**src/rtl/avalon_arbiter_2m.sv**
```systemverilog
// rtl/avalon_arbiter_2m.sv - two-master Avalon-MM arbiter granting whole transactions to one slave
// Optional round-robin tie-break enabled by defining AVALON_ARB_ROUND_ROBIN_EN.
module avalon_arbiter_2m #(
  parameter int ADDR_W = 32,
  parameter int DATA_W = 32
) (
  input  logic                clk,
  input  logic                reset,
  input  logic [ADDR_W-1:0]   m0_address,
  input  logic                m0_read,
  input  logic                m0_write,
  input  logic [DATA_W-1:0]   m0_writedata,
  input  logic [DATA_W/8-1:0] m0_byteenable,
  output logic [DATA_W-1:0]   m0_readdata,
  output logic                m0_waitrequest,
  input  logic [ADDR_W-1:0]   m1_address,
  input  logic                m1_read,
  input  logic                m1_write,
  input  logic [DATA_W-1:0]   m1_writedata,
  input  logic [DATA_W/8-1:0] m1_byteenable,
  output logic [DATA_W-1:0]   m1_readdata,
  output logic                m1_waitrequest,
  output logic [ADDR_W-1:0]   s_address,
  output logic                s_read,
  output logic                s_write,
  output logic [DATA_W-1:0]   s_writedata,
  output logic [DATA_W/8-1:0] s_byteenable,
  input  logic [DATA_W-1:0]   s_readdata,
  input  logic                s_waitrequest,
  output logic [1:0]          grant
);

  typedef enum logic [1:0] {
    IDLE = 2'd0,
    GNT0 = 2'd1,
    GNT1 = 2'd2
  } state_t;

  state_t state;
  state_t next_state;
  logic   req0;
  logic   req1;
  logic   tie_to_m1;

  assign req0 = m0_read | m0_write;
  assign req1 = m1_read | m1_write;

`ifdef AVALON_ARB_ROUND_ROBIN_EN
  // 1 = m1 owned the slave most recently; ties go to the other master.
  logic last_grant;

  always_ff @(posedge clk or posedge reset) begin
    if (reset) begin
      last_grant <= 1'b1;
    end else if (state == IDLE && next_state != IDLE) begin
      last_grant <= (next_state == GNT1);
    end
  end

  assign tie_to_m1 = ~last_grant;
`else
  assign tie_to_m1 = 1'b0;
`endif

  always_ff @(posedge clk or posedge reset) begin
    if (reset) begin
      state <= IDLE;
      grant <= 2'b00;
    end else begin
      state <= next_state;
      grant <= {next_state == GNT1, next_state == GNT0};
    end
  end

  always_comb begin
    next_state = state;
    case (state)
      IDLE: begin
        if (req0 && req1) begin
          next_state = tie_to_m1 ? GNT1 : GNT0;
        end else if (req0) begin
          next_state = GNT0;
        end else if (req1) begin
          next_state = GNT1;
        end
      end
      // Leave on completion or when the owner abandons its request.
      GNT0: if (!(req0 && s_waitrequest)) next_state = IDLE;
      GNT1: if (!(req1 && s_waitrequest)) next_state = IDLE;
      default: next_state = IDLE;
    endcase
  end

  always_comb begin
    s_address      = '0;
    s_read         = 1'b0;
    s_write        = 1'b0;
    s_writedata    = '0;
    s_byteenable   = '0;
    m0_waitrequest = 1'b1;
    m1_waitrequest = 1'b1;
    case (state)
      GNT0: begin
        s_address      = m0_address;
        s_read         = m0_read;
        s_write        = m0_write;
        s_writedata    = m0_writedata;
        s_byteenable   = m0_byteenable;
        m0_waitrequest = s_waitrequest;
      end
      GNT1: begin
        s_address      = m1_address;
        s_read         = m1_read;
        s_write        = m1_write;
        s_writedata    = m1_writedata;
        s_byteenable   = m1_byteenable;
        m1_waitrequest = s_waitrequest;
      end
      default: ;
    endcase
  end

  assign m0_readdata = s_readdata;
  assign m1_readdata = s_readdata;

endmodule

```
**config.mk**
```make
export PLATFORM = ihp-sg13g2
export DESIGN_NAME = avalon_arbiter_2m
export DESIGN_NICKNAME = d
export VERILOG_FILES = /design/src/rtl/avalon_arbiter_2m.sv
export SDC_FILE = /design/constraint.sdc
export NUM_CORES = 1
export LEC_CHECK = 0
export BUFFER_PORTS_ARGS = -buffer_cell sg13g2_buf_2
export CAP_MARGIN = 15
export CORE_MARGIN = 18
export CORE_UTILIZATION = 32
export DETAILED_ROUTE_END_ITERATION = 8
export GPL_ROUTABILITY_DRIVEN = 0
export PLACE_DENSITY = 0.84
export SYNTH_ARGS = -nofsm -noshare
export SYNTH_HDL_FRONTEND = slang
export SYNTH_SLANG_ARGS = --single-unit
```
**constraint.sdc**
```tcl
create_clock -name clk -period 1 [get_ports clk]
set_clock_uncertainty 0.15 [all_clocks]
set_input_delay 0.1 -clock clk [delete_from_list [all_inputs] [get_ports clk]]
set_output_delay 0.1 -clock clk [all_outputs]
set_load 0.02 [all_outputs]
```
==> Implementation_results.wiki, run 1 <==
{| class="wikitable"
! Metric !! Value
|-
| Outcome || finished, violations left
|-
| Violated checks || negative setup slack
|-
| Final Net Count || 667
|-
| Synth Cell Area || 0.00306 mm2
|-
| Insertion delay to the later sink of the worst-skew pair || 0.15 ns
|-
| Cell Chain, Critical Path || nand2b_2 -> buf_2 -> buf_4 -> o21ai_1 -> buf_2
|-
| Number of nets in the synthesized netlist || 485
|-
| Share of cells above drive strength 1 || 0.523
|-
| Number of max-fanout violations in the final report || 0
|-
| CP max FO || 7
|-
| Final worst-path setup slack || -0.190 ns
|-
| Post-layout minimum cycle time || 1.19 ns
|-
| XOR/XNOR Fraction of Synth Area || 0
|-
| Initial cell density of the core || 0.333
|-
| Compound-cell area share of the yosys netlist || 0.212
|-
| Pins Over Slew Limit || 0
|-
| Static Leakage || 0.313 uW
|-
| Path type of the worst setup path || reg2out
|-
| Required arrival time at the worst endpoint || 0.75 ns
|-
| Remaining routing DRC violations || 0
|-
| Overflow left after global routing || 0
|-
| Register bit total from synthesis || 2
|-
| Clock Path Buffers || 2
|-
| CTS Root Buffer Type || buf_4
|-
| Dominant cell type by count on the critical path || buf_2
|-
| Die width || 134 um
|-
| Detail Route Antenna Nets || 0
|-
| Total number of vias || about 2,400
|-
| Mux share of post-synthesis cell area || 0
|-
| Sequential group share of total power || 0.085
|-
| VDD IR-drop max || 2.66 mV
|-
| Die height || 134 um
|-
| Switching share of power || 0.432
|-
| Register-to-register setup slack || around 0.050 ns
|-
| Warnings from Yosys || 1
|-
| Quantity of I/O buffers inserted on ports || 216
|-
| Final period utilization || 1.19
|-
| WL Metal2 || 7130 um
|-
| Tapcells inserted || 0
|-
| Type of element launching the critical path || flop
|-
| Routed Metal4 length || between 200 and 300 um
|-
| Least-Margin Pin Slew || 0.123 ns
|-
| Routed via count divided by cell count || roughly 5.0
|-
| # rows || 25
|-
| Number of optimization iterations in the first detailed-route pass || 4
|-
| Metal4 demand-to-capacity share in global routing || 0.00291
|-
| Total die area || about 0.018 mm2
|-
| Overall routing resource usage || 0.0869
|-
| Number of ports placed on the die boundary || 313
|-
| Gr busiest metal || Metal2
|-
| CP max stage cell || dfrbpq_2
|-
| Clock edge transition at the registers on the reported setup and hold paths || approximately 0.020 ns
|-
| Number of antenna violations at the first check in global routing || 0
|-
| Antenna diodes || 0
|-
| WL Metal3 || 5200 um
|-
| Metal2 capacity usage during global routing || 0.229
|-
| Count of unique library cells instantiated by Yosys || 17
|-
| Max capacitance violation total || 0
|-
| Unrepaired setup endpoints after global routing || true
|-
| Clock Sink Count || 2
|-
| Power Density || 304 mW/mm2
|-
| Comb pwr share || 0.811
|-
| Number of buffers added to fix hold violations after cts || 0
|-
| Internal power of the cells || roughly 840 uW
|-
| Area Overhead vs Synth || 59.0%
|-
| Power share of the clock group || 0.104
|-
| Largest net degree at the start of global routing || 9
|-
| Registers with the most flip-flops || grant: 2 flops
|-
| Final Routed Wirelength || 12,600 um
|-
| Highest attainable clock frequency || 840 MHz
|-
| DRC violation total after the first TritonRoute iteration || ~110
|-
| Clock H-tree levels || 1
|-
| Final count of hold timing violations || 0
|-
| Number of buffers created by CTS || 3
|-
| Power spent charging and discharging nets || 640 uW
|-
| Mapped Cells || 310
|-
| Arrival time of data at the critical path endpoint || 0.94 ns
|-
| Synthesized area divided by synthesized cell count || 9.88 um2
|-
| Biggest register || grant
|-
| Headroom to the max-slew limit || 0.951
|-
| Worst hold-check path type || in2reg
|-
| Clock tree from TritonCTS || built
|-
| Hold slack final || 0.0125 ns
|-
| Placeable core region || 0.00921 mm2
|-
| Average wire per standard cell || 25.7 um
|-
| Register area share after synthesis || 0.0320
|-
| Total power consumption of the routed design || 1480 uW
|-
| Prevailing post-synth register cell || dfrbpq_1
|-
| Critical path capture point type || output pin
|-
| Detailed Place HPWL || 11,000 um
|-
| Dominant combinational cell family by area after synthesis || buffers and inverters
|-
| Max incr delay on CP || roughly 0.19 ns
|-
| Number of flip-flops under the largest register name || 2
|-
| Vias in the first global route || 2,379
|-
| Wire length of the first global-routing pass || 17,300 um
|-
| Metal3 Usage GRT || 0.128
|-
| Setup Viol. Count Final || 72
|-
| Post-synthesis share of cell area spent on and, or, nand and nor gates || 0.316
|}
==> layer usage <==
| metal | up-vias | share of wire |
|---|---|---|
| Metal5 | - | 0.000079 |
| Metal3 | 72 | 0.41 |
| Metal4 | 2 | 0.022 |
| Metal2 | 1093 | 0.57 |
| Metal1 | 1281 | - |
==> stage by stage <==
step | TNS [ns] | utilization | instances | worst slack, ns | cell area (um2)
after floorplan | -3.04 | - | 310 | -0.0507 | 3060
after global placement | -0.0386 | 0.489 | 480 | -0.0101 | 4510
after detailed placement | -2.12 | 0.489 | 480 | -0.0569 | 4510
after CTS | -12.86 | 0.524 | 490 | -0.210 | 4830
after global routing | -16.56 | 0.529 | 491 | -0.266 | 4870
final | -11.52 | 0.529 | 491 | -0.190 | 4870
==> power groups by stage <==
stage / combinational [uW] / clock, uW / sequential, uW
floorplan: 742 / 0 / 127
global placement: 1100 / 0 / 126
detailed placement: 1120 / 0 / 128
CTS: 1180 / 157 / 127
global route: 1280 / 167 / 128
finish: 1200 / 154 / 126
==> placed cells by master (no fill, tap or decap), drive strengths merged, types with 2 or more instances in the layout <==
| cell | n |
|---|---|
| o21ai | 70 |
| buf | 269 |
| dfrbpq | 2 |
| nand2b | 2 |
| nand3b | 70 |
| inv | 71 |
==> synth_stat cells (all sizes together), types with 2 or more instances <==
cell type  count  area, um2
buf           88        962
dfrbpq         2       98.0
inv           71        386
nand2b         2       23.6
nand3b        70        889
o21ai         70        635
==> critical path: cells and delay by family (launching register included) <==
kind | cells | cell delay [ns]
DFF | 1 | 0.19
buffers and inverters | 3 | 0.35
AOI/OAI and AO/OA | 1 | 0.09
and+or+nand+nor | 1 | 0.16
==> logic make-up after synthesis <==
family | Yosys count
flip-flops | 2
buffers and inverters | 159
AND/OR/NAND/NOR | 78
AO/OA/AOI/OAI | 71
==> final cells by class <==
type                       count  area, um2
multi-input combinational    149       1620
timing repair buffer         265       2710
sequential                     2        102
inverter                      71        386
clock buffer                   4       50.8
fill                         558       4340
==> timing repair <==
item                                    in CTS  in global routing
pin swaps                                    3                  1
endpoints found under the setup margin      73                 75
setup buffers                                6                  1
resized for setup                           27                  6
==> worst paths after layout <==
kind,cells after the start,to,startpoint
worst max register to register,3,grant[1],grant[1]
worst max-delay path,5,s_address[3],grant[0]
worst min-delay path,3,grant[0],m0_read
min in group asynchronous,2,grant[1],reset
max in group asynchronous,2,grant[0],reset
worst min register to register,2,grant[0],grant[1]
No activity file was read; power rests on OpenSTA's default activity.
==> inputs of run 2 (changes only) <==
- clock period: 1 -> 1.3 ns (I/O delays scaled with it)
==> Implementation_results.wiki, run 2 (synthesis gave the netlist of run 1 again) <==
{| class="wikitable"
! Metric !! Value
|-
| Outcome || complete, no violations
|-
| Post-layout minimum cycle time || 1.23 ns
|-
| Power spent charging and discharging nets || 478 uW (-25%)
|-
| Static Leakage || 0.320 uW (+2.2%)
|-
| Sequential group share of total power || 0.090 (+0.005)
|-
| Tapcells inserted || 0 (unchanged)
|-
| Final period utilization || 0.948
|-
| Total die area || 0.0179 mm2 (unchanged)
|-
| Die height || 134 um (unchanged)
|-
| Number of ports placed on the die boundary || 313 (unchanged)
|-
| Area Overhead vs Synth || 47.6%
|-
| Overall routing resource usage || 0.0833 (-0.00360)
|-
| Detailed Place HPWL || 10,800 um (-1.8%)
|-
| Initial cell density of the core || 0.333 (unchanged)
|-
| Clock Sink Count || 2 (unchanged)
|-
| WL Metal2 || 6640 um (-6.9%)
|-
| Registers with the most flip-flops || grant: 2 flops
|-
| Average wire per standard cell || 24.8 um (-3.5%)
|-
| Least-Margin Pin Slew || 0.118 ns (-0.00565 ns)
|-
| # rows || 25 (unchanged)
|-
| VDD IR-drop max || 2.25 mV (-15%)
|-
| Switching share of power || 0.452 (+0.0197)
|-
| WL Metal3 || 5060 um (-2.8%)
|-
| Quantity of I/O buffers inserted on ports || 216 (unchanged)
|-
| Number of optimization iterations in the first detailed-route pass || 4 (unchanged)
|-
| Critical path capture point type || output pin
|-
| Number of fill cells || 604 (+8.2%)
|-
| Remaining routing DRC violations || 0 (unchanged)
|-
| Wire length of the first global-routing pass || 16,600 um (-4.1%)
|-
| Final count of hold timing violations || 0 (unchanged)
|-
| Insertion delay to the later sink of the worst-skew pair || 0.15 ns (about the same)
|-
| Cell Chain, Critical Path || buf_4 -> buf_8 -> buf_1 -> nand3b_1 -> o21ai_1 -> buf_2
|-
| Headroom to the max-slew limit || 0.953 (+0.00226)
|-
| Leading cell types in the layout, fill and taps excluded || 234 x buf_2, 71 x inv_1, 70 x nand3b_1, 70 x o21ai_1, 16 x buf_1
|-
| Setup Total Neg Slack || 0 ns (+11.52 ns)
|-
| Total power consumption of the routed design || 1060 uW (-29%)
|-
| Vias in the first global route || 2,382 (+0.13%)
|-
| Startpoint of the tightest hold check path || m1_write
|-
| Routed via count divided by cell count || 5.00 (+0.37%)
|-
| Arrival time of data at the critical path endpoint || 0.95 ns (about the same)
|-
| Max incr delay on CP || 0.19 ns (about the same)
|-
| Final Routed Wirelength || 12,000 um (-5.1%)
|-
| Power share of the clock group || 0.101 (-0.003)
|-
| Worst hold-check path type || in2reg
|-
| Setup Viol. Count Final || 0 (-100%)
|-
| Clock Path Buffers || 2 (unchanged)
|-
| Type of element launching the critical path || flop
|-
| Detail Route Antenna Nets || 0 (unchanged)
|-
| Clock edge transition at the registers on the reported setup and hold paths || 0.02 ns (about the same)
|-
| Power Density || 234 mW/mm2 (-23%)
|-
| Largest delay contributor family on the critical path || buffers and inverters
|-
| Unrepaired setup endpoints after global routing || false
|-
| Placeable core region || 0.00921 mm2 (unchanged)
|-
| Clock tree from TritonCTS || built
|-
| Number of max-fanout violations in the final report || 0 (unchanged)
|-
| Worst-case hold path end point || grant[1]
|-
| Routed Metal4 length || 284 um (+1.1%)
|-
| CTS Root Buffer Type || buf_4
|-
| Clock H-tree levels || 1 (unchanged)
|-
| DRC violation total after the first TritonRoute iteration || 157 (+45%)
|-
| Final Net Count || 660 (-1.0%)
|-
| Required arrival time at the worst endpoint || 1.02 ns (+0.27 ns)
|-
| Max capacitance violation total || 0 (unchanged)
|-
| Antenna diodes || 0 (unchanged)
|-
| Path type of the worst setup path || reg2out
|-
| CP max stage cell || dfrbpq_2
|-
| Hold slack final || 0.0412 ns (+0.0287 ns)
|-
| Launching point of the worst reg2reg path || grant[1]
|-
| Pins Over Slew Limit || 0 (unchanged)
|-
| Overflow left after global routing || 0 (unchanged)
|-
| Largest net degree at the start of global routing || 9 (unchanged)
|-
| Most common cell after layout, fill and taps aside || buf_2
|-
| Number of antenna violations at the first check in global routing || 0 (unchanged)
|-
| Hold Crit Depth || 3 (unchanged)
|-
| Die width || 134 um (unchanged)
|-
| Post-CTS Setup Bufs || 0 (-6)
|-
| Number of buffers created by CTS || 3 (unchanged)
|-
| Highest attainable clock frequency || 812 MHz
|-
| CP max FO || 7 (unchanged)
|-
| Register-to-register setup slack || 0.34 ns (+0.29 ns)
|-
| Share of cells above drive strength 1 || 0.513 (-0.00996)
|-
| Total number of vias || 2,417 (-1.3%)
|-
| Number of flip-flops under the largest register name || 2 (unchanged)
|-
| Buf+Inv Stages, Crit Path || 4 (+1)
|-
| Internal power of the cells || 580 uW (-31%)
|-
| Comb pwr share || 0.809 (-0.002)
|-
| Number of buffers added to fix hold violations after cts || 0 (unchanged)
|-
| End of the worst register-to-register path || grant[1]
|-
| Cell depth of the worst flop-to-flop path || 4 (+1)
|-
| Biggest register || grant
|}
run 2: changes by cell type in the layout (fill, tap and decap cells not counted):
cell / delta
buf_4: +2
buf_2: +5
nor2b_1: +1
buf_16: -3
buf_8: -12
nor2b_2: -1
run 2: layout make-up:
type                            instances  area [um2]  share of cell area
Clock buffer                            3        43.5             0.00963
Timing Repair Buffer                  258        2370               0.525
Inverter                               71         386              0.0855
Sequential cell                         2         102              0.0225
Multi-Input combinational cell        149        1620               0.358
run 2: how the worst max path moves through the flow:
| stage | startpoint | end | slack, ns | depth (start not counted) |
|---|---|---|---|---|
| 2_1_floorplan | grant[0] | s_address[0] | 0.19 | 5 |
| 3_3_place_gp | grant[1] | s_address[16] | 0.19 | 6 |
| 3_5_place_dp | grant[0] | s_address[21] | 0.13 | 5 |
| 4_1_cts | grant[1] | s_address[23] | 0.0005 | 6 |
| 5_1_grt | grant[0] | s_address[25] | 0.001 | 5 |
| 6_report | grant[1] | s_writedata[7] | 0.07 | 6 |
run 2: what timing repair did:
action                                  CTS  global route
pin swaps                                 0             3
gates resized for setup                   6            19
endpoints found under the setup margin    6            53
run 2: metal layers:
layer   vias to the layer above  part of all wire  track usage
Metal2                     1074              0.55        0.219
Metal4                        0             0.024      0.00265
Metal3                       78              0.42        0.123
Metal5                        -                 0            0
Metal1                     1265                 -            -
run 2: stage by stage:
| step | instance area, um2 | utilization | instances | setup slack, ns |
|---|---|---|---|---|
| finish | 4520 | 0.491 | 483 | 0.0682 |
| global route | 4520 | 0.491 | 483 | 0.00143 |
| detailed placement | 4410 | 0.479 | 480 | 0.127 |
| CTS | 4460 | 0.485 | 483 | 0.000497 |
| floorplan | 3060 | - | 310 | 0.192 |
| global placement | 4410 | 0.479 | 480 | 0.188 |
run 2: worst register-to-register path: cells and delay by family, from the launching register on:
| family | cells | stage delay (ns) |
|---|---|---|
| buffers and inverters | 2 | 0.24 |
| DFF | 1 | 0.20 |
| and+or+nand+nor | 1 | 0.09 |
| AOI/OAI and AO/OA | 1 | 0.14 |
run 2: power groups by stage:
stage | registers [uW] | logic [uW] | clock network (uW)
floorplan | 96.9 | 571 | 0
global placement | 93.8 | 818 | 0
detailed placement | 94.0 | 838 | 0
CTS | 93.5 | 845 | 111
global route | 96.2 | 919 | 116
finish | 95.2 | 856 | 107
